**src/rtl/mem_stage.sv**
```systemverilog
// Memory stage: sequences single-outstanding loads/stores on the data bus, aligns byte
// lanes, formats load data and registers the MEM/WB payload.
package lsu_pkg;
  typedef enum logic [2:0] {LB, LH, LW, LBU, LHU, SB, SH, SW} lsuop_t;
endpackage

package pipe_pkg;
  typedef struct packed {
    logic [31:0]      opr_res;
    logic [31:0]      opr_b;
    logic [4:0]       rd;
    logic [31:0]      pc4;
    logic             rf_en;
    logic             dm_en;
    logic [1:0]       wb_sel;
    lsu_pkg::lsuop_t  lsuop;
  } ex_stage_out_t;

  typedef struct packed {
    logic [31:0] opr_res;
    logic [31:0] rdata;
    logic [4:0]  rd;
    logic [31:0] pc4;
    logic        rf_en;
    logic [1:0]  wb_sel;
  } mem_stage_out_t;
endpackage

// state | meaning
// IDLE  | no bus transaction open; retires non-bus instrs and granted stores
// REQ   | request presented, waiting for dbus_gnt
// WAIT  | load granted, waiting for dbus_rvalid
module mem_stage
  import lsu_pkg::*;
  import pipe_pkg::*;
#(
  parameter int DATA_WIDTH = 32,
  parameter int ADDR_WIDTH = 32
) (
  input  logic                  clk,
  input  logic                  rst_n,
  input  ex_stage_out_t         mem_stage_in,
  input  logic                  in_valid,
  output logic                  stall_o,
  output logic                  dbus_req,
  output logic                  dbus_we,
  output logic [ADDR_WIDTH-1:0] dbus_addr,
  output logic [3:0]            dbus_be,
  output logic [DATA_WIDTH-1:0] dbus_wdata,
  input  logic                  dbus_gnt,
  input  logic                  dbus_rvalid,
  input  logic [DATA_WIDTH-1:0] dbus_rdata,
  output mem_stage_out_t        mem_stage_out,
  output logic                  out_valid,
  output logic                  misaligned
);
  localparam logic [1:0] S_IDLE = 2'd0;
  localparam logic [1:0] S_REQ  = 2'd1;
  localparam logic [1:0] S_WAIT = 2'd2;

  logic [1:0]     state_q, state_d;
  mem_stage_out_t out_q, out_d;
  logic           out_valid_q, out_valid_d;
  logic           misaligned_q, misaligned_d;

  logic [1:0]  off;
  logic        is_store, is_half, is_word, misal, access;
  logic        retire, load_done;
  logic [31:0] lane_word, ld_data;

  always_comb begin
    off      = mem_stage_in.opr_res[1:0];
    is_store = mem_stage_in.lsuop inside {SB, SH, SW};
    is_half  = mem_stage_in.lsuop inside {LH, LHU, SH};
    is_word  = mem_stage_in.lsuop inside {LW, SW};
    misal    = mem_stage_in.dm_en & ((is_half & off[0]) | (is_word & (off != 2'b00)));
    access   = in_valid & mem_stage_in.dm_en & ~misal;

    dbus_we    = is_store;
    dbus_addr  = ADDR_WIDTH'({mem_stage_in.opr_res[31:2], 2'b00});
    dbus_be    = is_word ? 4'b1111 : (is_half ? (4'b0011 << off) : (4'b0001 << off));
    dbus_wdata = DATA_WIDTH'(is_word ? mem_stage_in.opr_b :
                             (is_half ? {2{mem_stage_in.opr_b[15:0]}} : {4{mem_stage_in.opr_b[7:0]}}));

    // Shifting by the byte offset lands the addressed byte/half in the low lanes.
    lane_word = dbus_rdata[31:0] >> {off, 3'b000};
    case (mem_stage_in.lsuop)
      LB:      ld_data = {{24{lane_word[7]}}, lane_word[7:0]};
      LBU:     ld_data = {24'd0, lane_word[7:0]};
      LH:      ld_data = {{16{lane_word[15]}}, lane_word[15:0]};
      LHU:     ld_data = {16'd0, lane_word[15:0]};
      default: ld_data = dbus_rdata[31:0];
    endcase
  end

  always_comb begin
    state_d   = state_q;
    retire    = 1'b0;
    load_done = 1'b0;
    stall_o   = 1'b0;
    dbus_req  = 1'b0;
    case (state_q)
      S_IDLE: begin
        retire = in_valid & ~access;
        if (access) begin
          dbus_req = 1'b1;
          if (!dbus_gnt) begin
            state_d = S_REQ;
            stall_o = 1'b1;
          end else if (is_store) begin
            retire = 1'b1;
          end else begin
            state_d = S_WAIT;
            stall_o = 1'b1;
          end
        end
      end
      S_REQ: begin
        dbus_req = 1'b1;
        stall_o  = 1'b1;
        if (dbus_gnt) begin
          if (is_store) begin
            state_d = S_IDLE;
            stall_o = 1'b0;
            retire  = 1'b1;
          end else begin
            state_d = S_WAIT;
          end
        end
      end
      S_WAIT: begin
        stall_o = ~dbus_rvalid;
        if (dbus_rvalid) begin
          state_d   = S_IDLE;
          retire    = 1'b1;
          load_done = 1'b1;
        end
      end
      default: state_d = S_IDLE;
    endcase
    if (!rst_n) dbus_req = 1'b0;
  end

  always_comb begin
    out_d.opr_res = mem_stage_in.opr_res;
    out_d.rdata   = load_done ? ld_data : 32'd0;
    out_d.rd      = mem_stage_in.rd;
    out_d.pc4     = mem_stage_in.pc4;
    out_d.rf_en   = retire & mem_stage_in.rf_en & ~misal;
    out_d.wb_sel  = mem_stage_in.wb_sel;
    out_valid_d   = retire;
    misaligned_d  = retire & misal;
  end

  always_ff @(posedge clk) begin
    if (!rst_n) begin
      state_q      <= S_IDLE;
      out_q        <= '0;
      out_valid_q  <= 1'b0;
      misaligned_q <= 1'b0;
    end else begin
      state_q      <= state_d;
      out_q        <= out_d;
      out_valid_q  <= out_valid_d;
      misaligned_q <= misaligned_d;
    end
  end

  assign mem_stage_out = out_q;
  assign out_valid     = out_valid_q;
  assign misaligned    = misaligned_q;
endmodule
```
**config.mk**
```make
export PLATFORM = ihp-sg13g2
export DESIGN_NAME = mem_stage
export DESIGN_NICKNAME = d
export VERILOG_FILES = /design/src/rtl/mem_stage.sv
export SDC_FILE = /design/constraint.sdc
export NUM_CORES = 1
export LEC_CHECK = 0
export BUFFER_PORTS_ARGS = -buffer_cell sg13g2_buf_2
export CAP_MARGIN = 0
export CORE_ASPECT_RATIO = 0.8
export CORE_UTILIZATION = 44
export DETAILED_ROUTE_END_ITERATION = 7
export MAX_ROUTING_LAYER = Metal4
export PLACE_DENSITY_LB_ADDON = 0.12
export SLEW_MARGIN = 20
export SYNTH_ARGS = -nofsm -noshare
export SYNTH_HDL_FRONTEND = slang
export SYNTH_SLANG_ARGS = --single-unit
```
**constraint.sdc**
```tcl
create_clock -name clk -period 1.1 [get_ports clk]
set_input_delay 0.11 -clock clk [delete_from_list [all_inputs] [get_ports clk]]
set_output_delay 0.11 -clock clk [all_outputs]
set_load 0.02 [all_outputs]
```
==> results.ini, run 1 <==
[outcome]
status=finished, violations left
violations=max-fanout violations

[clock_tree]
cts_buffers=17
h-tree-depth=4
ctsLongestPathBuffers=2
worstSkewPairLatency_ns=0.29
cts.clk_slew.worst_paths_ns=0.03
cts.sink_count=108
cts_tree=built
cts-root-buf=buf_8

[worst_setup_path]
path_cells=buf_2 -> buf_2 -> nand2b_1 -> a21oi_1 -> buf_1 -> o21ai_1 -> a21oi_1 -> buf_2
critPathMaxStageDelay_ns=0.14
critPathMaxFanout=8
startpoint_type=primary input
path_common_cell=buf_2
worstPathArrival_ns=0.96
slowest_stage=buf_2
endpoint_kind=output port
crit_type=primary input to output port
worst-endpoint-required_ns=0.99

[global_route]
grt_pass1_wl_um=40800
antenna_found_initial=0
grt_pass1_vias=5269
grt_max_degree=17
grt_usage_pct=14.9
grt-ovfl-total=0

[sta]
rsz0062_at_grt=true
min_period_over_period_pct=97.6
fmax_mhz=932
fin_skew_ns=0.00471
min_period_ns=1.07
tns_ns=0
slew_violations=0
drv_fanout=1
worst_pin_slew_ns=0.234
hold_viol_final=0
setup_viol=0
slew_headroom_pct=90.7

[die]
ios=322
dieArea_um2=33200
core_area_um2=21000
die-width_um=199
tap-cell-count=0
start_util_pct=45.2
fp-row-count=34
dieHeight_um=166

[logic_synthesis]
yosysMostFrequentCell=dfrbpq_1
ys_types=39
synth_area_um2=9500
synth_top_area_share_pct=55.7
synth.top_cells.by_area=dfrbpq_1 56%, and2_1 9.4%, mux2_1 5.2%, buf_1 3.7%, o21ai_1 3.6%
synth_flop_cell=dfrbpq_1
ys_ff_latch=108
yosys-top-cells-count=108 x dfrbpq_1, 98 x and2_1, 49 x buf_1
synth_seq_area_share_pct=55.7
syn_avg_cell_area_um2=18.1
postSynthCellCount=524
yosys.area.top_type=dfrbpq_1
yosys_warnings=1

[route]
vias_per_cell=5.04
drcViolationCount=0
drt_wl_total_um=27800
dr.first_iter.drc_count=454
drt.antenna.violating_nets=0
routedWlPerCell_um=27.1
drtPass1Iterations=4
num_vias=5176

[placement]
placed_cell_area_um2=12800
gp_congestion=0.742
place_inst=926
portBuffers=319
dp_hpwl_um=21700

[finish]
final_cells=1026
fin_util_pct=70.7
drive_above_1_share_pct=36.4
area_growth_pct=56.6
diodes=0
fin_area_um2=14900
fin_nets=1169

[worst_hold_path]
hold_path_class=primary input to register

[flow_run]
drv_cap=0

[power_and_ir_drop]
leakagePower_nw=520
peakVddDrop_v=0.0218
power.density_nw_per_um2=685
p_total_w=0.0102

==> area by class of cell <==
type | count | area [µm²]
repair buffers | 451 | 4590
tie cells | 110 | 798
fillers | 945 | 6160
clock buffers | 17 | 749
multi-input cells | 319 | 3330
inverters | 17 | 92.5
flip-flops and latches | 108 | 5290
clock inverters | 4 | 21.8
==> critical path, delay by kind of cell <==
family	cells	cell delay, ns
compound gates	3	0.30
buf+inv	4	0.49
simple gates	1	0.07
==> kinds of logic (layout without fill, tap and decap cells) <==
| family | after synthesis | count (layout) | synth area share [%] |
|---|---|---|---|
| muxes | 28 | 28 | 5.56 |
| xor gates and xnor gates | 3 | 3 | 0.458 |
| DFF | 108 | 108 | 55.7 |
| AOI/OAI and AO/OA | 99 | 99 | 10.4 |
| buffers and inverters | 95 | 489 | 9.32 |
| other | 2 | 110 | 0.153 |
| and+or+nand+nor | 189 | 189 | 18.4 |
==> report_power, final <==
| group | internal (W) | total, W | switching, W |
|---|---|---|---|
| combinational | 0.000689 | 0.00141 | 0.000722 |
| sequential | 0.00546 | 0.00549 | 0.0000273 |
| clock | 0.00219 | 0.00329 | 0.00110 |
| total | 0.00834 | 0.0102 | 0.00185 |
==> flip-flops by register name, indices dropped and copies added (netlist names) <==
signal / count
mem_stage_out: 104
state_q: 2
misaligned: 1
out_valid: 1
==> final timing paths <==
path	startpoint	endpoint	slack [ns]	cells past startpoint
setup / recovery	mem_stage_in[2]	dbus_req	0.03	8
setup reg to reg	state_q[1]	mem_stage_out[2]	0.04	6
hold / removal	dbus_gnt	state_q[0]	0.02	3
hold reg to reg	state_q[1]	state_q[0]	0.45	3
==> repair_timing <==
| item | CTS | global route |
|---|---|---|
| hold endpoints to repair | 71 | 0 |
| hold buffers | 71 | 0 |
| gates cloned | 0 | 0 |
| setup buffers | 1 | 7 |
| endpoints found under the setup margin | 5 | 24 |
| gates resized for setup | 4 | 6 |
| pin swaps | 0 | 4 |
==> routing by layer <==
metal	wire [µm]	global-route usage (%)
Metal3	11000	15.2
Metal5	0	-
Metal4	932	0
Metal2	15900	29.4
==> placed cells by master, fill, tap and decap left out, types with 5 or more instances in the layout <==
| master | count |
|---|---|
| o21ai_1 | 38 |
| buf_4 | 5 |
| dlygate4sd3_1 | 71 |
| nand3_1 | 10 |
| tiehi | 108 |
| dfrbpq_1 | 106 |
| buf_2 | 334 |
| a22oi_1 | 11 |
| nand3b_1 | 8 |
| and2_1 | 98 |
| nand2b_1 | 11 |
| buf_1 | 39 |
| mux2_1 | 27 |
| nand2_1 | 13 |
| nor2_1 | 10 |
| inv_1 | 21 |
| a21oi_1 | 35 |
| a221oi_1 | 9 |
| nor3_1 | 18 |
| buf_16 | 16 |
==> through the flow <==
step	worst slack, ns	hold slack [ns]
global route	-0.0334	0.00440
finish	0.0269	0.0203
detailed placement	-0.0133	0.266
global placement	0.0537	0.265
floorplan	0.168	0.201
CTS	0.00275	0.000211
(Power assumes the default switching activity.)
==> run 2, diff against run 1 <==
--- a/config.mk
+++ b/config.mk
@@ -8,11 +8,11 @@
 export BUFFER_PORTS_ARGS = -buffer_cell sg13g2_buf_2
 export CAP_MARGIN = 0
 export CORE_ASPECT_RATIO = 0.8
+export CORE_MARGIN = 20
 export CORE_UTILIZATION = 44
 export DETAILED_ROUTE_END_ITERATION = 7
 export MAX_ROUTING_LAYER = Metal4
 export PLACE_DENSITY_LB_ADDON = 0.12
-export SLEW_MARGIN = 20
 export SYNTH_ARGS = -nofsm -noshare
 export SYNTH_HDL_FRONTEND = slang
 export SYNTH_SLANG_ARGS = --single-unit
==> run 2 against run 1 <==
- fmax increased by 0.44%
- largest power group unchanged
- register-to-register slack improved by 0.04 ns
- critical endpoint is now stall_o
- cell count increased by 0.58%
- critical path type is now register to output port
- clock-buffer cell count unchanged
- final area increased by 0.71%
- power increased by 0.41%
- utilization increased by 0.50 points
- largest cell class unchanged
- the flow still finishes with violations (max-fanout violations)
- via count increased by 0.89%
==> results.ini, run 2 (same netlist as run 1, synthesis figures left out) <==
[outcome]
status=finished, violations left
violations=max-fanout violations

[power_and_ir_drop]
leakagePower_nw=506
power.density_nw_per_um2=683
peakVddDrop_v=0.00710

[worst_setup_path]
worstPathArrival_ns=0.96
worst-endpoint-required_ns=0.99
startpoint_type=register
critPathMaxFanout=6
ff2ff_setup_slack_ns=0.08
r2r_start=state_q[1]
endpoint_kind=output port
reg2reg_to=mem_stage_out[47]
crit_type=register to output port
worstRegToRegCells=5

[sta]
tns_ns=0
slew_headroom_pct=91.1
fin_skew_ns=0.0136
fin_ws_ns=0.0316
rsz0062_at_grt=true
hold_viol_final=0
fmax_mhz=936
setup_viol=0
min_period_over_period_pct=97.1
drv_fanout=1
min_period_ns=1.07
slew_violations=0
worst_pin_slew_ns=0.224

[global_route]
grt_pass1_vias=5330
antenna_found_initial=0
grt_max_degree=17
grt-ovfl-total=0
grt_usage_pct=14.8
grt_pass1_wl_um=41100

[route]
dr.first_iter.drc_count=289
drtPass1Iterations=5
num_vias=5222
drt_wl_total_um=29300
drt.antenna.violating_nets=0
routedWlPerCell_um=28.4
vias_per_cell=5.06
drcViolationCount=0

[die]
die-width_um=204
start_util_pct=45.2
dieArea_um2=35000
ios=322
tap-cell-count=0
dieHeight_um=171
core_area_um2=21000
fp-row-count=34

[worst_hold_path]
hold_path_class=primary input to register
worstHoldPathCells=3
min_to=state_q[0]
hold_path.startpoint=dbus_gnt

[clock_tree]
cts_tree=built
cts-root-buf=buf_8
cts.clk_slew.worst_paths_ns=0.03
cts_buffers=17
worstSkewPairLatency_ns=0.30
cts.sink_count=108
h-tree-depth=4
ctsLongestPathBuffers=2

[placement]
gp_congestion=0.769
dp_hpwl_um=22500
portBuffers=319
placed_cell_area_um2=12900
place_ws_ns=-0.0131
place_inst=927

[finish]
final_common_cell=buf_2
largest_register_ffs=104
final_cells=1032
fin_util_pct=71.2
fin_nets=1175
drive_above_1_share_pct=35.8
final_cell_mix=328 x buf_2, 108 x tiehi, 106 x dfrbpq_1
area_growth_pct=57.7
fin_area_um2=15000
diodes=0

[flow_run]
drv_cap=0

run 2: changes by cell type in the layout (fill, tap and decap cells not counted), sizes merged:
cell         change
buf              +2
dlygate4sd3      +4
run 2: worst max path at each step:
| stage | startpoint | endpoint | slack (ns) | cells after the start |
|---|---|---|---|---|
| finish | state_q[0] | stall_o | 0.03 | 4 |
| CTS | mem_stage_in[0] | dbus_wdata[14] | 0.004 | 5 |
| floorplan | mem_stage_in[0] | dbus_wdata[10] | 0.17 | 6 |
| global placement | mem_stage_in[0] | dbus_wdata[28] | 0.05 | 7 |
| detailed placement | mem_stage_in[0] | dbus_wdata[29] | -0.01 | 7 |
| global route | state_q[1] | dbus_req | -0.009 | 4 |
run 2: layer usage:
metal	up-vias	routed length, µm	track usage [%]
Metal1	2702	-	-
Metal2	2387	16900	29.0
Metal3	133	11700	15.3
Metal4	0	753	0
Metal5	-	0	-
run 2: area by class of cell:
| type | instances | area, µm² |
|---|---|---|
| clock buffers | 17 | 749 |
| clock inverters | 4 | 21.8 |
| fillers | 977 | 6060 |
| inverters | 17 | 92.5 |
| multi-input cells | 319 | 3330 |
| flip-flops and latches | 108 | 5290 |
| tie cells | 110 | 798 |
| repair buffers | 457 | 4690 |
run 2: stage by stage:
stage | hold slack, ns | total power [W]
6_report | 0.0140 | 0.0102
2_1_floorplan | 0.201 | 0.00624
4_1_cts | 0.00216 | 0.0102
3_5_place_dp | 0.266 | 0.00676
3_3_place_gp | 0.266 | 0.00672
5_1_grt | 0.00662 | 0.0105
run 2: power breakdown:
| part | internal (W) | total [W] | switching, W |
|---|---|---|---|
| combinational | 0.000701 | 0.00144 | 0.000739 |
| clock | 0.00219 | 0.00330 | 0.00111 |
| sequential | 0.00546 | 0.00549 | 0.0000286 |
run 2: worst max-delay path, cell delays in order (launching register included):
cell and delay [ns]:
dfrbpq_2 0.22, nor2b_2 0.15, a22oi_1 0.10, o21ai_1 0.07, buf_2 0.13
run 2: timing repair:
item,CTS,global route
endpoints found under the setup margin,3,25
setup buffers,1,8
endpoints found under the hold margin,73,2
hold buffers,73,2
cloned,0,0
gates resized for setup,5,6
pin swaps,0,8
==> run 3, diff against run 2 <==
--- a/config.mk
+++ b/config.mk
@@ -5,6 +5,7 @@
 export SDC_FILE = /design/constraint.sdc
 export NUM_CORES = 1
 export LEC_CHECK = 0
+export ABC_AREA = 1
 export BUFFER_PORTS_ARGS = -buffer_cell sg13g2_buf_2
 export CAP_MARGIN = 0
 export CORE_ASPECT_RATIO = 0.8
==> run 3 against run 2 <==
- the run still ends with max-fanout violations unresolved
- sequential power about the same
- sequential share of layout area grew 0.28 points
- worst hold slack improved by 0.016 ns
- first-iteration DRC count is 3.1% higher
- global-route usage is essentially flat
- combinational power barely moved
- synthesized cell count is 15% higher
- clock-buffer cell count is the same
- register-to-register slack better by 0.04 ns
- utilization increased by 3.1 points
- via count is 1.8% lower
==> results.ini, run 3 <==
[die]
start_util_pct=45.5
core_area_um2=20000
dieArea_um2=33900
ios=322
dieHeight_um=169
fp-row-count=33
die-width_um=201
tap-cell-count=0

[route]
vias_per_cell=4.61
wl_metal2_um=15400
wl_metal4_um=855
drt.antenna.violating_nets=0
routedWlPerCell_um=25.1
num_vias=5127
drt_wl_total_um=27900
dr.first_iter.drc_count=298
drtPass1Iterations=6
drcViolationCount=0
wl_metal3_um=11700

[sta]
worst_pin_slew_ns=0.231
rsz0062_at_grt=true
fmax_mhz=923
fin_skew_ns=0.00722
setup_viol=0
min_period_over_period_pct=98.5
min_period_ns=1.08
slew_headroom_pct=90.8
drv_fanout=1
slew_violations=0
hold_viol_final=0
tns_ns=0

[worst_setup_path]
worst-endpoint-required_ns=0.99
critPathMaxStageDelay_ns=0.21
crit_type=register to output port
path_cells=buf_1 -> nor2_1 -> nor2b_2 -> nand2b_1 -> buf_2
endpoint_kind=output port
critPathMaxFanout=5
slowest_stage=dfrbpq_2
startpoint_type=register
worstPathArrival_ns=0.97
worstRegToRegCells=6
ff2ff_setup_slack_ns=0.12

[power_and_ir_drop]
leakagePower_nw=449
p_total_w=0.0102
peakVddDrop_v=0.0174
power.density_nw_per_um2=689

[logic_synthesis]
yosys_warnings=1
yosys-top-cells-count=122 x inv_1, 108 x dfrbpq_1, 108 x nand2_1
syn_avg_cell_area_um2=15.1
synth_flop_cell=dfrbpq_1
yosys.area.top_type=dfrbpq_1
synth_top_area_share_pct=58.1
ys_ff_latch=108
synth_seq_area_share_pct=58.1
ys_types=26
synth.top_cells.by_area=dfrbpq_1 58%, nand2_1 8.6%, inv_1 7.3%, o21ai_1 5.7%, buf_1 4.6%
yosysMostFrequentCell=inv_1
synth_area_um2=9100
postSynthCellCount=604

[global_route]
antenna_found_initial=0
grt-ovfl-total=0
grt_max_degree=17
grt_pass1_wl_um=39800
grt_usage_pct=14.8
grt_pass1_vias=5281

[outcome]
status=finished, violations left
violations=max-fanout violations

[placement]
portBuffers=319
gp_congestion=0.772
dp_hpwl_um=20700

[finish]
multi_input_area_um2=2640
final_cell_mix=331 x buf_2, 122 x inv_1, 108 x tiehi
drive_above_1_share_pct=34.4
fillers=912
diodes=0
area_growth_pct=63.3
final_common_cell=buf_2
largest_register_ffs=104
seq_area_um2=5290
fin_nets=1255

[clock_tree]
ctsLongestPathBuffers=2
cts.clk_slew.worst_paths_ns=0.03
h-tree-depth=4
cts.sink_count=108
worstSkewPairLatency_ns=0.30
cts-root-buf=buf_8
cts_tree=built
cts_buffers=17

[worst_hold_path]
hold_path_class=primary input to register
worstHoldPathCells=3

[flow_run]
drv_cap=0

-- run 3: cell count changes after synthesis, moves of 19 or more --
cell,before,now
o21ai_1,38,57
and2_1,98,0
mux2_1,27,7
inv_1,17,122
nor2_1,10,50
nand2_1,13,108
-- run 3: final timing paths --
| kind | startpoint | to |
|---|---|---|
| worst min register to register | state_q[1] | state_q[0] |
| worst max-delay path | state_q[1] | stall_o |
| worst min-delay path | dbus_rdata[4] | mem_stage_out[44] |
| worst max register to register | state_q[0] | mem_stage_out[46] |
-- run 3: critical path, delay by kind of cell, from the launching register on --
kind	cells	cell delay (ns)
AND/OR/NAND/NOR	3	0.29
flip-flops	1	0.21
buffers and inverters	2	0.18
-- run 3: layout make-up --
| cell class | instances | share of cell area [%] |
|---|---|---|
| flip-flops and latches | 108 | 35.6 |
| repair buffers | 445 | 31.5 |
| multi-input cells | 305 | 17.7 |
| tie cells | 110 | 5.37 |
| clock buffers | 17 | 5.04 |
| inverters | 123 | 4.59 |
| clock inverters | 4 | 0.147 |
-- run 3: metrics by stage --
| step | worst slack, ns | hold slack [ns] | instances | instance area (µm²) | utilization (%) |
|---|---|---|---|---|---|
| floorplan | 0.0923 | 0.193 | 712 | 9880 | - |
| global placement | 0.00284 | 0.257 | 1013 | 12700 | 63.7 |
| CTS | 0.0166 | 0.00450 | 1103 | 14700 | 73.3 |
| finish | 0.0166 | 0.0298 | 1112 | 14900 | 74.3 |
| global route | -0.0498 | 0.000189 | 1112 | 14900 | 74.3 |
| detailed placement | -0.00957 | 0.259 | 1013 | 12700 | 63.7 |
-- run 3: logic make-up after synthesis --
| group | Yosys count | synth area share, % |
|---|---|---|
| mux | 7 | 1.40 |
| other cells | 2 | 0.160 |
| flops | 108 | 58.1 |
| compound gates | 106 | 10.7 |
| simple gates | 190 | 16.1 |
| xor+xnor | 2 | 0.319 |
| buf+inv | 189 | 13.2 |
-- run 3: report_power, final --
part | total (W) | internal, W | switching [W]
clock network | 0.00330 | 0.00219 | 0.00112
logic | 0.00145 | 0.000665 | 0.000780
registers | 0.00549 | 0.00547 | 0.0000272
total | 0.0102 | 0.00832 | 0.00192
-- run 3: timing repair --
item / CTS / global route
resized for setup: 6 / 20
hold buffers: 69 / 0
endpoints found under the hold margin: 69 / 0
setup buffers: 0 / 9
setup endpoints to repair: 6 / 26
pin swaps: 0 / 6
-- run 3: per-layer routing --
| layer | vias up | global-route usage [%] | part of all wire, % |
|---|---|---|---|
| Metal4 | 0 | 0.104 | 3.1 |
| Metal2 | 2234 | 27.7 | 55 |
| Metal5 | - | - | 0 |
| Metal1 | 2780 | - | - |
| Metal3 | 113 | 16.2 | 42 |
